<file path="src/rtl/traffic_light_controller_if.sv">
// traffic_light_controller_if: groups the approach demand, pedestrian request
// and light/indication outputs of the traffic light controller.
// master = controller side, slave = demand sources / light drivers side.
interface traffic_light_controller_if #(
    parameter int NUM_WAYS = 4
);
    localparam int WAY_W = (NUM_WAYS > 1) ? $clog2(NUM_WAYS) : 1;

    logic [NUM_WAYS-1:0]   demand;
    logic                  ped_req;
    logic [2*NUM_WAYS-1:0] lights;
    logic [WAY_W-1:0]      active_way;
    logic                  walk;

    modport master (
        input  demand,
        input  ped_req,
        output lights,
        output active_way,
        output walk
    );

    modport slave (
        output demand,
        output ped_req,
        input  lights,
        input  active_way,
        input  walk
    );
endinterface

</file>
<file path="src/rtl/traffic_light_controller.sv">
// traffic_light_controller: round-robin multi-approach signal sequencer.
// Cycles demanded approaches through GREEN -> YELLOW -> ALLRED, extending
// green while nobody else waits. Light codes: Green=00, Yellow=01, Red=10.
// Optional pedestrian walk phase is built only when PED_WALK_EN is defined;
// otherwise ped_req is ignored and walk is held at 0.
module traffic_light_controller #(
    parameter int NUM_WAYS       = 4,
    parameter int GREEN_CYCLES   = 16,
    parameter int YELLOW_CYCLES  = 4,
    parameter int ALL_RED_CYCLES = 2,
    parameter int WALK_CYCLES    = 8,
    parameter int CNT_W          = 8
) (
    input  logic                         clk,
    input  logic                         reset,
    traffic_light_controller_if.master   bus
);
    localparam int WAY_W = (NUM_WAYS > 1) ? $clog2(NUM_WAYS) : 1;

    localparam logic [1:0] LT_GREEN  = 2'b00;
    localparam logic [1:0] LT_YELLOW = 2'b01;
    localparam logic [1:0] LT_RED    = 2'b10;

    localparam logic [CNT_W-1:0] CNT_GREEN   = CNT_W'(GREEN_CYCLES - 1);
    localparam logic [CNT_W-1:0] CNT_YELLOW  = CNT_W'(YELLOW_CYCLES - 1);
    localparam logic [CNT_W-1:0] CNT_ALLRED  = CNT_W'(ALL_RED_CYCLES - 1);
    localparam logic [CNT_W-1:0] CNT_ZERO    = {CNT_W{1'b0}};
    localparam logic [CNT_W-1:0] CNT_ONE     = {{(CNT_W-1){1'b0}}, 1'b1};

    typedef enum logic [1:0] {
        ST_ALLRED = 2'b00,
        ST_GREEN  = 2'b01,
        ST_YELLOW = 2'b10,
        ST_WALK   = 2'b11
    } state_e;

    state_e                state_q, state_d;
    logic [CNT_W-1:0]      cnt_q, cnt_d;
    logic [WAY_W-1:0]      way_q, way_d;
    logic [2*NUM_WAYS-1:0] lights_q, lights_d;
    logic [WAY_W:0]        pick_s;
    logic [NUM_WAYS-1:0]   own_mask_s;
    logic                  own_demand_s;
    logic                  other_demand_s;
    logic                  ped_pending_s;

    // Round-robin search starting after 'last', wrapping, 'last' checked last.
    // Returns {found, index}.
    function automatic logic [WAY_W:0] rr_pick(input logic [NUM_WAYS-1:0] req,
                                               input logic [WAY_W-1:0]    last);
        logic                found;
        logic [WAY_W-1:0]    pick;
        logic [NUM_WAYS-1:0] sh;
        int                  idx;
        found = 1'b0;
        pick  = last;
        for (int k = 1; k <= NUM_WAYS; k++) begin
            idx = (int'(last) + k) % NUM_WAYS;
            sh  = req >> idx;
            if (!found && sh[0]) begin
                found = 1'b1;
                pick  = WAY_W'(idx);
            end else begin
                pick  = pick;
            end
        end
        return {found, pick};
    endfunction

    // Light pattern for a given state: only the active way may be non-red.
    function automatic logic [2*NUM_WAYS-1:0] build_lights(input state_e           st,
                                                           input logic [WAY_W-1:0] way);
        logic [2*NUM_WAYS-1:0] l;
        l = {NUM_WAYS{LT_RED}};
        for (int i = 0; i < NUM_WAYS; i++) begin
            if ((WAY_W'(i) == way) && (st == ST_GREEN)) begin
                l[2*i +: 2] = LT_GREEN;
            end else if ((WAY_W'(i) == way) && (st == ST_YELLOW)) begin
                l[2*i +: 2] = LT_YELLOW;
            end else begin
                l[2*i +: 2] = LT_RED;
            end
        end
        return l;
    endfunction

    assign pick_s         = rr_pick(bus.demand, way_q);
    assign own_mask_s     = {{(NUM_WAYS-1){1'b0}}, 1'b1} << way_q;
    assign own_demand_s   = ((bus.demand & own_mask_s) != {NUM_WAYS{1'b0}});
    assign other_demand_s = ((bus.demand & ~own_mask_s) != {NUM_WAYS{1'b0}});

`ifdef PED_WALK_EN
    localparam logic [CNT_W-1:0] CNT_WALK = CNT_W'(WALK_CYCLES - 1);

    logic ped_q, ped_d;
    logic walk_q, walk_d;

    assign ped_pending_s = ped_q;

    // Pending pedestrian request: a new request wins over the end-of-walk clear.
    always_comb begin
        ped_d = ped_q;
        if (bus.ped_req) begin
            ped_d = 1'b1;
        end else if ((state_q == ST_WALK) && (cnt_q == CNT_ZERO)) begin
            ped_d = 1'b0;
        end else begin
            ped_d = ped_q;
        end
    end

    // Walk indication follows the state being entered.
    always_comb begin
        walk_d = (state_d == ST_WALK);
    end

    // Pedestrian state registers.
    always_ff @(posedge clk) begin
        if (reset) begin
            ped_q  <= 1'b0;
            walk_q <= 1'b0;
        end else begin
            ped_q  <= ped_d;
            walk_q <= walk_d;
        end
    end

    assign bus.walk = walk_q;
`else
    logic unused_ped_s;

    assign ped_pending_s = 1'b0;
    assign unused_ped_s  = bus.ped_req ^ (WALK_CYCLES != 0);
    assign bus.walk      = 1'b0;
`endif

    // Phase sequencing: counter counts down each phase, decisions taken at 0.
    always_comb begin
        state_d = state_q;
        cnt_d   = cnt_q;
        way_d   = way_q;
        case (state_q)
            ST_ALLRED: begin
                if (cnt_q != CNT_ZERO) begin
                    cnt_d = cnt_q - CNT_ONE;
                end else if (ped_pending_s) begin
`ifdef PED_WALK_EN
                    state_d = ST_WALK;
                    cnt_d   = CNT_WALK;
`else
                    cnt_d   = CNT_ZERO;
`endif
                end else if (pick_s[WAY_W]) begin
                    state_d = ST_GREEN;
                    cnt_d   = CNT_GREEN;
                    way_d   = pick_s[WAY_W-1:0];
                end else begin
                    cnt_d   = CNT_ZERO;
                end
            end
            ST_GREEN: begin
                if (cnt_q != CNT_ZERO) begin
                    cnt_d = cnt_q - CNT_ONE;
                end else if (other_demand_s || ped_pending_s || !own_demand_s) begin
                    state_d = ST_YELLOW;
                    cnt_d   = CNT_YELLOW;
                end else begin
                    cnt_d   = CNT_ZERO;
                end
            end
            ST_YELLOW: begin
                if (cnt_q != CNT_ZERO) begin
                    cnt_d = cnt_q - CNT_ONE;
                end else begin
                    state_d = ST_ALLRED;
                    cnt_d   = CNT_ALLRED;
                end
            end
`ifdef PED_WALK_EN
            ST_WALK: begin
                if (cnt_q != CNT_ZERO) begin
                    cnt_d = cnt_q - CNT_ONE;
                end else begin
                    state_d = ST_ALLRED;
                    cnt_d   = CNT_ALLRED;
                end
            end
`endif
            default: begin
                state_d = ST_ALLRED;
                cnt_d   = CNT_ALLRED;
            end
        endcase
    end

    // Lights are computed from the state being entered so they change with it.
    always_comb begin
        lights_d = build_lights(state_d, way_d);
    end

    // Main state and output registers.
    always_ff @(posedge clk) begin
        if (reset) begin
            state_q  <= ST_ALLRED;
            cnt_q    <= CNT_ALLRED;
            way_q    <= {WAY_W{1'b0}};
            lights_q <= {NUM_WAYS{LT_RED}};
        end else begin
            state_q  <= state_d;
            cnt_q    <= cnt_d;
            way_q    <= way_d;
            lights_q <= lights_d;
        end
    end

    assign bus.lights     = lights_q;
    assign bus.active_way = way_q;
endmodule

</file>
<file path="src/flat_wrapper.sv">
// flat-port wrapper written by rule: the top's interface ports become plain ports
module traffic_light_controller_flat 
#(
    parameter int NUM_WAYS       = 4,
    parameter int GREEN_CYCLES   = 16,
    parameter int YELLOW_CYCLES  = 4,
    parameter int ALL_RED_CYCLES = 2,
    parameter int WALK_CYCLES    = 8,
    parameter int CNT_W          = 8
)
  (clk, reset, bus_demand, bus_ped_req, bus_lights, bus_active_way, bus_walk);
  traffic_light_controller_if #(.NUM_WAYS(NUM_WAYS)) bus_i ();
  input  logic clk;
  input  logic reset;
  input wire logic [$bits(bus_i.demand)-1:0] bus_demand;
  input wire logic [$bits(bus_i.ped_req)-1:0] bus_ped_req;
  output wire logic [$bits(bus_i.lights)-1:0] bus_lights;
  output wire logic [$bits(bus_i.active_way)-1:0] bus_active_way;
  output wire logic [$bits(bus_i.walk)-1:0] bus_walk;
  assign bus_i.demand = bus_demand;
  assign bus_i.ped_req = bus_ped_req;
  assign bus_lights = bus_i.lights;
  assign bus_active_way = bus_i.active_way;
  assign bus_walk = bus_i.walk;
  traffic_light_controller #(.NUM_WAYS(NUM_WAYS), .GREEN_CYCLES(GREEN_CYCLES), .YELLOW_CYCLES(YELLOW_CYCLES), .ALL_RED_CYCLES(ALL_RED_CYCLES), .WALK_CYCLES(WALK_CYCLES), .CNT_W(CNT_W)) u_core (.clk(clk), .reset(reset), .bus(bus_i));
endmodule
</file>
<file path="config.mk">
export PLATFORM = ihp-sg13g2
export DESIGN_NAME = traffic_light_controller_flat
export DESIGN_NICKNAME = d
export VERILOG_FILES = /design/src/rtl/traffic_light_controller_if.sv /design/src/rtl/traffic_light_controller.sv /design/src/flat_wrapper.sv
export SDC_FILE = /design/constraint.sdc
export NUM_CORES = 1
export LEC_CHECK = 0
export BUFFER_PORTS_ARGS = -buffer_cell sg13g2_buf_4
export CAP_MARGIN = 20
export CORE_UTILIZATION = 30
export DETAILED_ROUTE_END_ITERATION = 6
export GPL_ROUTABILITY_DRIVEN = 0
export SLEW_MARGIN = 0
export SYNTH_ARGS = -nofsm -noshare
export SYNTH_HDL_FRONTEND = slang
export SYNTH_SLANG_ARGS = --single-unit
</file>
<file path="constraint.sdc">
create_clock -name clk -period 3.31 [get_ports clk]
set_input_delay 0.8275 -clock clk [delete_from_list [all_inputs] [get_ports clk]]
set_output_delay 0.8275 -clock clk [all_outputs]
set_load 0.005 [all_outputs]
</file>
==> out/metrics.cfg, run 1 <==
[synth]
ys_top_cells_by_area=sg13g2_dfrbpq_1 (48%), sg13g2_a21oi_1 (4.9%), sg13g2_o21ai_1 (4.9%)
number_of_distinct_standard_cells_referenced_by_the_synthesized_netlist=30
post_synth.cell_area_avg_um2=15.7
synth-warning-count=1
post_synth_most_frequent_cells=sg13g2_dfrbpq_1 (20), sg13g2_nor2_1 (12), sg13g2_a21oi_1 (11), sg13g2_o21ai_1 (11), sg13g2_inv_1 (9)
yosysTopAreaCellShare=0.479
postSynthRegisterBits=20
post-synth-top-count-cell=sg13g2_dfrbpq_1
synthesis.area_um2=2040
synth_cells=130
ys.flop_type=sg13g2_dfrbpq_1
largest_area_contributor_in_the_netlist=sg13g2_dfrbpq_1
yosysSeqAreaShare=0.479

[clocking]
post_cts_resize_count=0
clk_root_buffer_cell=sg13g2_buf_4
cts.reportedPaths.clkPinSlew_ns=0.04
cts-htree-levels=2
cts.path.max_buffers=2
clock_latency_of_the_later_clocked_register_in_the_worst_skew_pair_ns=0.19
cts-buffers-inserted=5
numClockSinks=20
cts_tree=done
hold_buffers=0
cts_post_setup_buffers_inserted=0

[final_layout]
multiInputGateArea_um2=976
final_net_count=178
fill_count=433
antenna_cells_inserted=0
register_area_um2=980
final_layout_size_suffix_gt1_frac=0.142
fin_area_um2=2470
final_cell_count_no_fill=169
syn2layout_area_growth_pct=20.8

[grt]
grt_util_all_layers=0.0368
grt_pass1_wl_um=5570
grt_max_degree=9
gr-max-usage-layer=Metal2
number_of_global_route_vias_before_repair=928
grt.overflow.total=0
metal4_global_route_usage=0
global_route.usage.metal3=0.0563
antenna_violations_before_repair=0
globalRoutemetal2Util=0.0961

[placed_design]
port-buffer-count=15
dpl.cell_count=164
detailed_place.area_um2=2400
dp_hpwl_um=2770
dp_slack_ns=1.44

[power_and_ir_drop]
cellPowerDensity_nw_per_um2=303
p_total_uw=747
vdd_ir_drop_max_uv=2130
power.leakage_nw=260

[floorplan]
taps=0
core_region_area_um2=6520
num_rows=21
start_util=0.314
die_area_um2=13800
die_h_um=118
die_width_um=118
boundaryPins=18

[critical_path]
critPathArrivalTime_ns=1.67
critPathRequiredTime_ns=3.35
cp_max_fo=8
startpoint_type=primary input
r2r_cells=4
critical_path_sink_type=register
worst-setup-path-type=primary input to register

[worst_hold_path]
hp-class=register to register
hold_depth=2

[sta]
slew-limit-headroom=0.879
finalSetupViolCount=0
setup_total_negative_slack_ns=0
fin_crit_sh=0.495
drv_fanout=0
hold_viol=0
rsz_0062_raised_after_global_routing=no
postLayoutSetupSlackWorst_ns=1.67
final.setup_skew_ns=0.00410
finalWorstPathRequiredPeriod_ns=1.64
timing_max_transition_violations_final=0
fmaxAchievable_ghz=0.611
worst-slew-pin-transition_ns=0.303

[detailed_routing]
drt_iter0_markers=54
wirelength_um=3420
vias_per_cell=5.88
drt.antenna.violating_nets=0
route.detailed.wl_per_inst_um=20.2
num_vias=993
detail_route.drc_violations=0
drtPass1Iterations=4

[flow_run]
cap_viol_max_count=0

[outcome]
result_of_the_run=completed

==> area by class of cell <==
| cell class | instances | area share |
|---|---|---|
| Clock buffer | 5 | 0.0294 |
| Inverter | 9 | 0.0198 |
| Sequential cell | 20 | 0.397 |
| Timing Repair Buffer | 18 | 0.0970 |
| Multi-Input combinational cell | 96 | 0.395 |
| Tie cell | 21 | 0.0617 |
==> logic make-up (layout without fill, tap and decap cells) <==
family / Yosys count / count (layout) / share of synthesized area
AND/OR/NAND/NOR: 61 / 61 / 0.293
AO/OA/AOI/OAI: 33 / 33 / 0.170
flip-flops: 20 / 20 / 0.479
other: 2 / 21 / 0.00710
buffers and inverters: 12 / 32 / 0.0364
XOR/XNOR: 2 / 2 / 0.0142
==> worst paths after layout <==
kind                           to            start  slack (ns)
max          u_core.bus.lights[4]    bus_demand[1]        1.67
min               u_core.cnt_q[7]  u_core.cnt_q[7]        0.33
max reg2reg  u_core.bus.lights[2]  u_core.cnt_q[0]        1.98
min reg2reg       u_core.cnt_q[7]  u_core.cnt_q[7]        0.33
==> state kept, by name (all words and copies together), names as in the netlist <==
signal	cells
u_core.bus.active_way	2
u_core.cnt_q	8
u_core.state_q	2
u_core.bus.lights	8
==> worst max-delay path, stage by stage <==
cell	delay [ns]
sg13g2_buf_4	0.09
sg13g2_nand3b_1	0.08
sg13g2_o21ai_1	0.06
sg13g2_a221oi_1	0.29
sg13g2_a21oi_1	0.19
sg13g2_nor4_1	0.15
==> power breakdown <==
part / internal (mW) / switching, mW
Clock: 0.0554 / 0.0504
Combinational: 0.0994 / 0.128
Sequential: 0.386 / 0.0278
Total: 0.541 / 0.206
==> metrics by stage <==
step                      hold slack, ns  utilization
after floorplan                    0.286            -
after global placement             0.308        0.368
after detailed placement           0.320        0.368
after CTS                          0.334        0.379
after global routing               0.348        0.379
final                              0.330        0.379
==> cell usage in the layout (no fill, tap or decap), types with 6 or more instances in the layout <==
cell,netlist,layout
sg13g2_nand2b_1,6,6
sg13g2_o21ai_1,11,11
sg13g2_a221oi_1,6,6
sg13g2_buf_4,0,20
sg13g2_tiehi,1,20
sg13g2_dfrbpq_1,20,20
sg13g2_nand2_1,7,7
sg13g2_nor3_1,7,7
sg13g2_inv_1,9,9
sg13g2_a21oi_1,11,11
sg13g2_nor2_1,12,12
sg13g2_nand3_1,7,7
==> metal layers <==
| layer | share of wire | routed length (µm) |
|---|---|---|
| Metal2 | 0.57 | 1950 |
| Metal3 | 0.41 | 1400 |
| Metal4 | 0.020 | 70 |
| Metal5 | 0 | 0 |
Power figures use the tool's default switching activity.
==> inputs of run 2 (changes only) <==
==> constraint.sdc (replaced) <==
create_clock -name clk -period 1.5 [get_ports clk]
set_input_delay 0.375 -clock clk [delete_from_list [all_inputs] [get_ports clk]]
set_output_delay 0.375 -clock clk [all_outputs]
set_load 0.005 [all_outputs]
==> run 2 against run 1 <==
Net effect:
- first-iteration DRC count is 110% higher
- design area is 2.7% higher
- highest routed layer is now Metal5
- largest power group unchanged
- sequential power is 120% higher
- clock-buffer cell count did not move
- worst setup slack got worse by 1.5 ns
- largest cell class unchanged
- global-route usage increased by 0.13 points
- register-to-register slack lost 1.8 ns
- non-clock buffer count up 9
==> out/metrics.cfg, run 2 (synthesis results as in run 1) <==
[worst_hold_path]
hp-class=register to register
hold_depth=2  ; unchanged
hold_start=u_core.cnt_q[3]

[detailed_routing]
drtPass1Iterations=4  ; unchanged
wirelength_um=3440  ; +0.70%
drt.antenna.violating_nets=0  ; unchanged
vias_per_cell=5.67  ; -3.4%
num_vias=1010  ; +1.7%
detail_route.drc_violations=0  ; unchanged
route.detailed.wl_per_inst_um=19.3  ; -4.4%
drt_iter0_markers=112  ; +110%

[floorplan]
num_rows=21  ; unchanged
die_h_um=118  ; unchanged
core_region_area_um2=6520  ; unchanged
boundaryPins=18  ; unchanged
taps=0  ; unchanged
die_area_um2=13800  ; unchanged
start_util=0.314  ; unchanged
die_width_um=118  ; unchanged

[critical_path]
worstReg2RegStart=u_core.cnt_q[0]
startpoint_type=register
critPathRequiredTime_ns=1.56  ; -1.79 ns
r2r_cells=7  ; +3
critical_path_sink_type=register
worst-setup-path-type=register to register
setup.worst_path.start=u_core.cnt_q[0]
ff2ff_setup_slack_ns=0.20  ; -1.78 ns
cp_max_fo=5  ; -3
critPathArrivalTime_ns=1.36  ; -0.31 ns

[sta]
drv_fanout=0  ; unchanged
postLayoutSetupSlackWorst_ns=0.198  ; -1.48 ns
timing_max_transition_violations_final=0  ; unchanged
slew-limit-headroom=0.876  ; -0.00291
fin_crit_sh=0.868
fmaxAchievable_ghz=0.768
hold_viol=0  ; unchanged
finalWorstPathRequiredPeriod_ns=1.30
worst-slew-pin-transition_ns=0.311  ; +0.00729 ns
rsz_0062_raised_after_global_routing=no
final.setup_skew_ns=0.00209  ; -0.00201 ns
finalSetupViolCount=0  ; unchanged
setup_total_negative_slack_ns=0  ; unchanged

[placed_design]
dp_slack_ns=0.136  ; -1.31 ns
detailed_place.area_um2=2410  ; +0.61%
dp_hpwl_um=2760  ; -0.24%
port-buffer-count=15  ; unchanged

[clocking]
cts.reportedPaths.clkPinSlew_ns=0.04  ; about the same
clock_latency_of_the_later_clocked_register_in_the_worst_skew_pair_ns=0.19  ; about the same
cts-buffers-inserted=5  ; unchanged
clk_root_buffer_cell=sg13g2_buf_4
cts-htree-levels=2  ; unchanged
post_cts_resize_count=0  ; unchanged
cts.path.max_buffers=2  ; unchanged
cts_tree=done
numClockSinks=20  ; unchanged

[final_layout]
syn2layout_area_growth_pct=24.0
final_layout_size_suffix_gt1_frac=0.140  ; -0.00156
highest_count_cells_in_the_layout_ignoring_fill_and_taps=sg13g2_buf_4 (20), sg13g2_dfrbpq_1 (20), sg13g2_tiehi (20)
antenna_cells_inserted=0  ; unchanged
fin_area_um2=2540  ; +2.7%
final_net_count=187  ; +5.1%

[grt]
grt_pass1_wl_um=5960  ; +7.0%
grt.overflow.total=0  ; unchanged
grt_max_degree=9  ; unchanged
grt_util_all_layers=0.0381  ; +0.00126
number_of_global_route_vias_before_repair=1003  ; +8.1%
antenna_violations_before_repair=0  ; unchanged

[power_and_ir_drop]
power.leakage_nw=257  ; -1.1%
cellPowerDensity_nw_per_um2=666  ; +120%
vdd_ir_drop_max_uv=4170  ; +95%

[outcome]
result_of_the_run=completed

[flow_run]
cap_viol_max_count=0  ; unchanged

run 2: layout make-up:
cell class	count	area, µm²
repair buffers	27	307
fillers	426	3980
inverters	9	49.0
tie cells	21	152
multi-input cells	96	976
clock buffers	5	72.6
flip-flops and latches	20	980
run 2: through the flow:
| step | std cells | power [mW] | hold slack [ns] | util |
|---|---|---|---|---|
| final | 178 | 1.69 | 0.333 | 0.389 |
| after global routing | 178 | 1.81 | 0.345 | 0.389 |
| after CTS | 171 | 1.67 | 0.337 | 0.381 |
| after detailed placement | 166 | 1.43 | 0.324 | 0.370 |
| after global placement | 166 | 1.42 | 0.311 | 0.370 |
| after floorplan | 149 | 1.27 | 0.286 | - |
run 2: per-layer routing:
metal	wire length, µm	GRT usage	vias up
Metal5	5	0	-
Metal4	90	0	2
Metal3	1410	0.0557	21
Metal2	1930	0.103	427
Metal1	-	-	560
run 2: worst paths after layout:
kind / to
setup / recovery: u_core.bus.lights[5]
hold / removal: u_core.cnt_q[3]
setup reg to reg: u_core.bus.lights[5]
hold reg to reg: u_core.cnt_q[3]
run 2: worst max-delay path: stages, from the launching register on:
cell and delay (ns):
sg13g2_dfrbpq_1 0.22, sg13g2_or4_1 0.29, sg13g2_nor4_2 0.22, sg13g2_a22oi_1 0.15, sg13g2_nand2b_1 0.09, sg13g2_inv_1 0.06, sg13g2_o21ai_1 0.05, sg13g2_nand3b_1 0.09
run 2: power breakdown:
group	switching, mW	total, mW	internal [mW]
Clock	0.107	0.229	0.122
Combinational	0.288	0.538	0.250
Sequential	0.0707	0.924	0.853
Total	0.465	1.69	1.23
run 2: what timing repair did:
item	CTS	global route
setup buffers	0	7
endpoints found under the setup margin	0	4
hold buffers	0	0
